--- config.mk ---
export PLATFORM = ihp-sg13g2
export DESIGN_NAME = mem_dump_tx
export DESIGN_NICKNAME = d
export VERILOG_FILES = /design/src/rtl/mem_dump_tx.sv
export SDC_FILE = /design/constraint.sdc
export NUM_CORES = 1
export LEC_CHECK = 0
export BUFFER_PORTS_ARGS = -buffer_cell sg13g2_buf_2
export CORE_MARGIN = 20
export CORE_UTILIZATION = 35
export CTS_BUF_LIST = sg13g2_buf_8 sg13g2_buf_16
export DETAILED_ROUTE_END_ITERATION = 16
export GPL_TIMING_DRIVEN = 0
export MAX_ROUTING_LAYER = Metal4
export PLACE_DENSITY_LB_ADDON = 0.3
export SLEW_MARGIN = 20
export SYNTH_ARGS = -nofsm -noshare
export SYNTH_HDL_FRONTEND = slang
export SYNTH_SLANG_ARGS = --single-unit
--- constraint.sdc ---
create_clock -name clk -period 3.6 [get_ports clk]
set_clock_uncertainty 0.15 [all_clocks]
set_input_delay 0.54 -clock clk [delete_from_list [all_inputs] [get_ports clk]]
set_output_delay 0.54 -clock clk [all_outputs]
set_load 0.01 [all_outputs]
--- src/rtl/mem_dump_tx.sv ---
// Serial read-back of the program memory. Each dump is sent over an 8N1 UART
// line as: header byte, DEPTH data bytes in address order, then an 8-bit sum.
module mem_dump_tx #(
  parameter int unsigned CLK_HZ = 50_000_000,
  parameter int unsigned BAUD   = 115200,
  parameter int unsigned DEPTH  = 16,
  parameter int unsigned ADDR_W = 4,
  parameter logic [7:0]  HEADER = 8'hA5
) (
  input  logic              clk,
  input  logic              rst,
  input  logic              start,
  output logic              rd_en,
  output logic [ADDR_W-1:0] rd_addr,
  input  logic [7:0]        rd_data,
  output logic              tx,
  output logic              busy,
  output logic              done
);

  localparam int unsigned CLKS_PER_BIT = CLK_HZ / BAUD;
  localparam int unsigned CNT_W        = (CLKS_PER_BIT > 1) ? $clog2(CLKS_PER_BIT) : 1;
  localparam int unsigned BIT_W        = 4;

  localparam logic [CNT_W-1:0]  BAUD_LAST = CNT_W'(CLKS_PER_BIT - 1);
  localparam logic [BIT_W-1:0]  BIT_MSB   = BIT_W'(8);
  localparam logic [BIT_W-1:0]  BIT_STOP  = BIT_W'(9);
  localparam logic [ADDR_W-1:0] IDX_LAST  = ADDR_W'(DEPTH - 1);

  typedef enum logic [2:0] {IDLE, HDR, DATA, CHK, FIN} state_t;

  state_t            state, state_d;
  logic [CNT_W-1:0]  baud_cnt, baud_d;
  logic [BIT_W-1:0]  bit_idx, bit_d;
  logic [7:0]        shreg, shreg_d;
  logic [ADDR_W-1:0] data_idx, idx_d;
  logic [7:0]        chk, chk_d;
  logic [ADDR_W-1:0] rd_addr_d;
  logic              rd_en_d, busy_d, done_d, tx_d;
  logic              baud_wrap;

  // State and datapath registers; reset forces the line idle immediately
  always_ff @(posedge clk or negedge rst) begin
    if (!rst) begin
      state    <= IDLE;
      baud_cnt <= '0;
      bit_idx  <= '0;
      shreg    <= '0;
      data_idx <= '0;
      chk      <= '0;
      rd_addr  <= '0;
      rd_en    <= 1'b0;
      busy     <= 1'b0;
      done     <= 1'b0;
      tx       <= 1'b1;
    end else begin
      state    <= state_d;
      baud_cnt <= baud_d;
      bit_idx  <= bit_d;
      shreg    <= shreg_d;
      data_idx <= idx_d;
      chk      <= chk_d;
      rd_addr  <= rd_addr_d;
      rd_en    <= rd_en_d;
      busy     <= busy_d;
      done     <= done_d;
      tx       <= tx_d;
    end
  end

  // Next-state, bit timing, fetch/capture and next line level
  always_comb begin
    state_d   = state;
    baud_d    = baud_cnt;
    bit_d     = bit_idx;
    shreg_d   = shreg;
    idx_d     = data_idx;
    chk_d     = chk;
    rd_addr_d = rd_addr;
    rd_en_d   = rd_en;
    busy_d    = busy;
    done_d    = 1'b0;
    tx_d      = 1'b1;
    baud_wrap = (baud_cnt == BAUD_LAST);

    case (state)
      IDLE, FIN: begin
        if (start) begin
          state_d   = HDR;
          baud_d    = '0;
          bit_d     = '0;
          shreg_d   = HEADER;
          idx_d     = '0;
          chk_d     = '0;
          rd_addr_d = '0;
          busy_d    = 1'b1;
        end else begin
          state_d = IDLE;
        end
      end
      HDR, DATA, CHK: begin
        if (!baud_wrap) begin
          baud_d = baud_cnt + CNT_W'(1);
        end else begin
          baud_d = '0;
          if (bit_idx != BIT_STOP) begin
            bit_d = bit_idx + BIT_W'(1);
            // Entering the stop bit: present the next byte's address
            if (bit_idx == BIT_MSB) begin
              if (state == HDR) begin
                rd_en_d   = 1'b1;
                rd_addr_d = '0;
              end else if (state == DATA && data_idx != IDX_LAST) begin
                rd_addr_d = data_idx + ADDR_W'(1);
              end
            end
          end else begin
            // Last cycle of the stop bit: load the next byte back-to-back
            bit_d = '0;
            if (state == HDR) begin
              state_d = DATA;
              idx_d   = '0;
              shreg_d = rd_data;
              chk_d   = chk + rd_data;
            end else if (state == DATA) begin
              if (data_idx == IDX_LAST) begin
                state_d = CHK;
                shreg_d = chk;
                rd_en_d = 1'b0;
              end else begin
                idx_d   = data_idx + ADDR_W'(1);
                shreg_d = rd_data;
                chk_d   = chk + rd_data;
              end
            end else begin
              state_d = FIN;
              busy_d  = 1'b0;
              done_d  = 1'b1;
            end
          end
        end
      end
      default: state_d = IDLE;
    endcase

    // Line level for the coming cycle: start bit, data LSB first, stop bit
    if (state_d == HDR || state_d == DATA || state_d == CHK) begin
      if (bit_d == '0)
        tx_d = 1'b0;
      else if (bit_d == BIT_STOP)
        tx_d = 1'b1;
      else
        tx_d = shreg_d[3'(bit_d - BIT_W'(1))];
    end
  end

endmodule

==> metrics.json, run 1 <==
{
  "synthTopCellsByCount": {"value": "sg13g2_dfrbpq_1, sg13g2_nor2_1, sg13g2_o21ai_1"},
  "nWellTaps": {"value": 0},
  "ys.flop_type": {"value": "sg13g2_dfrbpq_1"},
  "grt_setup_unrepaired": {"value": "no"},
  "fillers": {"value": 809},
  "antenna_found_initial": {"value": 0},
  "antenna_cells_inserted": {"value": 0},
  "detail_route.iter0.violations": {"value": 134},
  "setup_total_negative_slack": {"value": 0, "unit": "ns"},
  "initial_core_util": {"value": 37.1, "unit": "%"},
  "dieWidth": {"value": 156, "unit": "um"},
  "cts-root-buf": {"value": "sg13g2_buf_8"},
  "max_clock_freq": {"value": 449, "unit": "MHz"},
  "r2r-start": {"value": "baud_cnt[0]"},
  "drv_fanout": {"value": 0},
  "postSynthNetCount": {"value": 327},
  "hp-class": {"value": "reg2reg"},
  "final_layout_size_suffix_gt1_share": {"value": 9.07, "unit": "%"},
  "postCtsSetupBuffers": {"value": 0},
  "cts_repair_resize_count": {"value": 0},
  "io_buffers": {"value": 18},
  "timing.final.crit_share": {"value": 61.9, "unit": "%"},
  "post-dp-hpwl": {"value": 6690, "unit": "um"},
  "yosys-top-cells-area": {"value": "sg13g2_dfrbpq_1, sg13g2_o21ai_1, sg13g2_nor2_1"},
  "worst_min_path_start": {"value": "rd_en"},
  "die-height": {"value": 156, "unit": "um"},
  "drc": {"value": 0},
  "tritoncts": {"value": "done"},
  "min_period": {"value": 2.23, "unit": "ns"},
  "drtPass1Iterations": {"value": 4},
  "worstMarginPinSlew": {"value": 0.404, "unit": "ns"},
  "crit_path_start_kind": {"value": "flip-flop"},
  "clkSinkCount": {"value": 43},
  "seq_area_frac_synth": {"value": 44.8, "unit": "%"},
  "max_cap_violation_count": {"value": 0},
  "timing.final.hold_violations": {"value": 0},
  "routed_via_density": {"value": 6.47},
  "clkLatencyLatePin": {"value": 0.17, "unit": "ns"},
  "synthDominantCellAreaShare": {"value": 44.8, "unit": "%"},
  "slew_headroom": {"value": 83.9, "unit": "%"},
  "largest_area_contributor_in_the_netlist": {"value": "sg13g2_dfrbpq_1"},
  "grt_start_max_net_pins": {"value": 9},
  "total_leakage_power": {"value": 485, "unit": "nW"},
  "synth_cell_types": {"value": 30},
  "critPathMaxFanout": {"value": 8},
  "floorplan.core_area": {"value": 12700, "unit": "um2"},
  "powerDensity": {"value": 187, "unit": "nW/um2"},
  "path_class": {"value": "reg2reg"},
  "yosysMostFrequentCell": {"value": "sg13g2_dfrbpq_1"},
  "grt.overflow.total": {"value": 0},
  "cts.clk_slew.worst_paths": {"value": 0.03, "unit": "ns"},
  "tritoncts_buffer_count": {"value": 9},
  "grtUsageTotal": {"value": 7.12, "unit": "%"},
  "die_area": {"value": 24300, "unit": "um2"},
  "synthesis.area_per_instance": {"value": 14.9, "unit": "um2"},
  "crit_start": {"value": "baud_cnt[0]"},
  "areaGrowthSynthToFinish": {"value": 11.0, "unit": "%"},
  "globalplace.congestion": {"value": 0.583},
  "routedWlPerCell": {"value": 24.4, "unit": "um"},
  "syn_inst": {"value": 316},
  "yosysWarningCount": {"value": 1},
  "yosys_register_bits": {"value": 43},
  "power.ir.vdd_worst": {"value": 2.02, "unit": "mV"},
  "final_max_slew_viol_count": {"value": 0},
  "setup_viol": {"value": 0},
  "postRouteWirelength": {"value": 8870, "unit": "um"},
  "final_core_util": {"value": 41.2, "unit": "%"},
  "htreeDepth": {"value": 3},
  "cts_hold_buf": {"value": 0},
  "design.portCount": {"value": 19},
  "outcome": {"value": "finished clean"},
  "cts.path.max_buffers": {"value": 2},
  "std_cell_rows": {"value": 29},
  "grt_pass1_vias": {"value": 2413},
  "end_kind": {"value": "flip-flop"},
  "critPathRequiredTime": {"value": 3.49, "unit": "ns"},
  "worst-endpoint-arrival": {"value": 2.12, "unit": "ns"},
  "wire_length_of_the_first_global_routing_pass": {"value": 14200, "unit": "um"},
  "netlist_area": {"value": 4710, "unit": "um2"},
  "design.final.nets": {"value": 372},
  "via_count": {"value": 2354},
  "final_antenna_net_count": {"value": 0}
}
[critical path, stage by stage, from the launching register on]
cell and delay [ns]:
sg13g2_dfrbpq_1 0.25, sg13g2_nand4_1 0.22, sg13g2_nor4_2 0.21, sg13g2_buf_1 0.20, sg13g2_and4_1 0.18, sg13g2_buf_1 0.14, sg13g2_buf_2 0.12, sg13g2_buf_1 0.19
sg13g2_nand3_1 0.12, sg13g2_nand3_1 0.09, sg13g2_nand2b_1 0.07, sg13g2_nand4_1 0.05, sg13g2_nand3b_1 0.10
[stage by stage]
stage | instances | hold WS (ns) | setup slack [ns] | total power [mW] | area, um2
final | 364 | 0.143 | 1.37 | 0.976 | 5230
after global routing | 364 | 0.166 | 1.15 | 1.01 | 5230
after CTS | 364 | 0.149 | 1.36 | 0.985 | 5230
after detailed placement | 350 | 0.138 | 1.39 | 0.666 | 4990
after global placement | 334 | 0.128 | 1.47 | 0.663 | 4870
after floorplan | 316 | 0.122 | 1.84 | 0.649 | 4710
[layout by cell type (no fill, tap or decap), types with 6 or more instances in the layout]
cell type,count
sg13g2_nand4_1,9
sg13g2_nand2b_1,11
sg13g2_nor2_1,34
sg13g2_buf_8,9
sg13g2_and2_1,10
sg13g2_a21oi_1,15
sg13g2_o21ai_1,32
sg13g2_buf_1,25
sg13g2_dfrbpq_1,43
sg13g2_a21o_1,11
sg13g2_a221oi_1,7
sg13g2_buf_2,20
sg13g2_or2_1,11
sg13g2_mux2_1,6
sg13g2_inv_1,26
sg13g2_nor3_1,16
sg13g2_nand2_1,26
sg13g2_nand3_1,16
[layer usage]
layer / global-route usage (%) / wire (um) / up-vias
Metal3: 9.40 / 4340 / 44
Metal1: - / - / 1232
Metal4: 0 / 266 / 0
Metal5: - / 0 / -
Metal2: 11.3 / 4260 / 1078
[sequential cells by signal, summed over array words and instances, names as in the netlist]
| signal | cells |
|---|---|
| chk | 8 |
| data_idx | 4 |
| bit_idx | 4 |
| rd_en | 1 |
| baud_cnt | 9 |
| busy | 1 |
| tx | 1 |
| rd_addr | 4 |
| done | 1 |
| state | 2 |
| shreg | 8 |
[cell type report]
type	instances	area, um2	area share, %
clock buffers	9	212	4.06
multi-input cells	241	2400	46.0
clock inverters	5	27.2	0.521
flip-flops and latches	43	2110	40.3
inverters	21	114	2.19
repair buffers	34	279	5.35
plain buffers	11	83.5	1.60
[final timing paths]
path	end	slack [ns]	depth (start not counted)
max reg2reg	tx	1.37	12
min reg2reg	rd_en	0.14	2
min in group asynchronous	shreg[5]	0.57	2
max	tx	1.37	12
min	rd_en	0.14	2
max in group asynchronous	rd_en	2.20	4
[where the power goes]
group,internal [mW],total [mW],switching [mW]
registers,0.630,0.631,0.00107
clock network,0.188,0.316,0.128
logic,0.0115,0.0297,0.0182
total,0.829,0.976,0.147
[cell families after synthesis]
kind of cell / after synthesis / share of synthesized area, %
AND/OR/NAND/NOR: 156 / 30.1
multiplexers: 7 / 3.12
AO/OA/AOI/OAI: 70 / 15.3
buffers and inverters: 32 / 4.20
XOR/XNOR: 8 / 2.47
flip-flops: 43 / 44.8
Power figures use the tool's default switching activity.
==> run 2: changes to the inputs <==
==> constraint.sdc (replaced) <==
create_clock -name clk -period 2.1 [get_ports clk]
set_clock_uncertainty 0.15 [all_clocks]
set_input_delay 0.315 -clock clk [delete_from_list [all_inputs] [get_ports clk]]
set_output_delay 0.315 -clock clk [all_outputs]
set_load 0.01 [all_outputs]
==> metrics.json, run 2 (synthesis results as in run 1) <==
{
  "outcome": {"value": "finished clean"},
  "via_count": {"value": 2397},
  "combined_area_of_the_multi_input_logic_cells": {"value": 2410, "unit": "um2"},
  "floorplan.core_area": {"value": 12700, "unit": "um2"},
  "worst_min_path_start": {"value": "rd_en"},
  "critPathMaxFanout": {"value": 5},
  "path_class": {"value": "reg2reg"},
  "post-route-worst-setup-slack": {"value": 0.149, "unit": "ns"},
  "grt.overflow.total": {"value": 0},
  "timing.final.crit_share": {"value": 92.9, "unit": "%"},
  "powerDensity": {"value": 315, "unit": "nW/um2"},
  "post_layout_nonfiller_instances": {"value": 373},
  "areaGrowthSynthToFinish": {"value": 12.8, "unit": "%"},
  "detail_route.iter0.violations": {"value": 120},
  "htreeDepth": {"value": 3},
  "placed_cells": {"value": 350},
  "std_cell_rows": {"value": 29},
  "crit_start": {"value": "baud_cnt[7]"},
  "post-dp-hpwl": {"value": 6690, "unit": "um"},
  "wire_length_of_the_first_global_routing_pass": {"value": 14300, "unit": "um"},
  "drc": {"value": 0},
  "routedWlPerCell": {"value": 24.0, "unit": "um"},
  "globalplace.congestion": {"value": 0.583},
  "drtPass1Iterations": {"value": 4},
  "post-layout-total-power": {"value": 1.67, "unit": "mW"},
  "crit_path_start_kind": {"value": "flip-flop"},
  "setup_viol": {"value": 0},
  "die-height": {"value": 156, "unit": "um"},
  "final.hold.worst_slack": {"value": 0.143, "unit": "ns"},
  "layout.cells.most_common_list": {"value": "sg13g2_dfrbpq_1, sg13g2_nor2_1, sg13g2_o21ai_1"},
  "pre_cts_slack": {"value": -0.109, "unit": "ns"},
  "layout_commonest_cell": {"value": "sg13g2_dfrbpq_1"},
  "clkSinkCount": {"value": 43},
  "final_core_util": {"value": 41.9, "unit": "%"},
  "cts.path.max_buffers": {"value": 2},
  "drv_fanout": {"value": 0},
  "initial_core_util": {"value": 37.1, "unit": "%"},
  "slew_headroom": {"value": 90.0, "unit": "%"},
  "tritoncts_buffer_count": {"value": 9},
  "grtUsageTotal": {"value": 7.15, "unit": "%"},
  "regMostFlops": {"value": "baud_cnt"},
  "antenna_cells_inserted": {"value": 0},
  "setup_total_negative_slack": {"value": 0, "unit": "ns"},
  "worst-endpoint-arrival": {"value": 1.85, "unit": "ns"},
  "final_area": {"value": 5310, "unit": "um2"},
  "power.ir.vdd_worst": {"value": 3.43, "unit": "mV"},
  "cts-root-buf": {"value": "sg13g2_buf_8"},
  "total_leakage_power": {"value": 481, "unit": "nW"},
  "postRouteWirelength": {"value": 8960, "unit": "um"},
  "fillers": {"value": 804},
  "largest_register_ff_count": {"value": 9},
  "grt_pass1_vias": {"value": 2421},
  "tritoncts": {"value": "done"},
  "routed_via_density": {"value": 6.43},
  "final_layout_size_suffix_gt1_share": {"value": 11.3, "unit": "%"},
  "grt_start_max_net_pins": {"value": 9},
  "final_max_slew_viol_count": {"value": 0},
  "dp_area": {"value": 4990, "unit": "um2"},
  "critPathRequiredTime": {"value": 2.00, "unit": "ns"},
  "hp-class": {"value": "reg2reg"},
  "design.final.nets": {"value": 381},
  "nWellTaps": {"value": 0},
  "end_kind": {"value": "flip-flop"},
  "max_clock_freq": {"value": 513, "unit": "MHz"},
  "antenna_found_initial": {"value": 0},
  "worstMarginPinSlew": {"value": 0.251, "unit": "ns"},
  "final_antenna_net_count": {"value": 0},
  "timing.final.hold_violations": {"value": 0},
  "min_period": {"value": 1.95, "unit": "ns"},
  "cts.clk_slew.worst_paths": {"value": 0.03, "unit": "ns"},
  "dieWidth": {"value": 156, "unit": "um"},
  "sequential_cell_area": {"value": 2110, "unit": "um2"},
  "die_area": {"value": 24300, "unit": "um2"},
  "r2r-start": {"value": "baud_cnt[7]"},
  "max_cap_violation_count": {"value": 0},
  "reg_top3": {"value": "baud_cnt (9), chk (8), shreg (8)"},
  "io_buffers": {"value": 18},
  "clkLatencyLatePin": {"value": 0.17, "unit": "ns"},
  "design.portCount": {"value": 19}
}
run 2: where the power goes:
part	switching [mW]	total [mW]	internal, mW
clock	0.217	0.540	0.322
sequential	0.00185	1.08	1.08
combinational	0.0315	0.0514	0.0199
run 2: timing repair:
action | 4_1_cts | 5_1_grt
pin swaps | 2 | 4
hold buffers | 0 | 0
resized for setup | 2 | 4
endpoints found under the setup margin | 4 | 10
setup buffers | 4 | 5
run 2: worst max-delay path, cell delays in order, from the launching register on:
cell and delay, ns:
sg13g2_dfrbpq_1 0.23, sg13g2_nand4_1 0.18, sg13g2_nor4_2 0.15, sg13g2_buf_2 0.14, sg13g2_buf_2 0.10, sg13g2_nand3_1 0.14
sg13g2_a21o_1 0.14, sg13g2_a221oi_1 0.24, sg13g2_a21o_1 0.17, sg13g2_nand4_1 0.11, sg13g2_nand3b_1 0.08
run 2: layout make-up:
type	instances	share of cell area, %
Sequential cell	43	39.7
Buffer	11	1.57
Clock buffer	9	4.00
Clock inverter	5	0.512
Inverter	21	2.15
Multi-Input combinational cell	241	45.4
Timing Repair Buffer	43	6.70
run 2: routing by layer:
layer   vias to the layer above  track usage, %  routed length, um
Metal4                        0               0                265
Metal2                     1101            11.3               4300
Metal1                     1251               -                  -
Metal5                        -               -                  0
Metal3                       45            9.40               4390
run 2: worst paths after layout:
path / cells past startpoint / slack (ns) / to
max reg2reg: 10 / 0.15 / tx
max in group asynchronous: 4 / 0.91 / rd_en
min in group asynchronous: 2 / 0.35 / shreg[5]
max: 10 / 0.15 / tx
min reg2reg: 2 / 0.14 / rd_en
min: 2 / 0.14 / rd_en
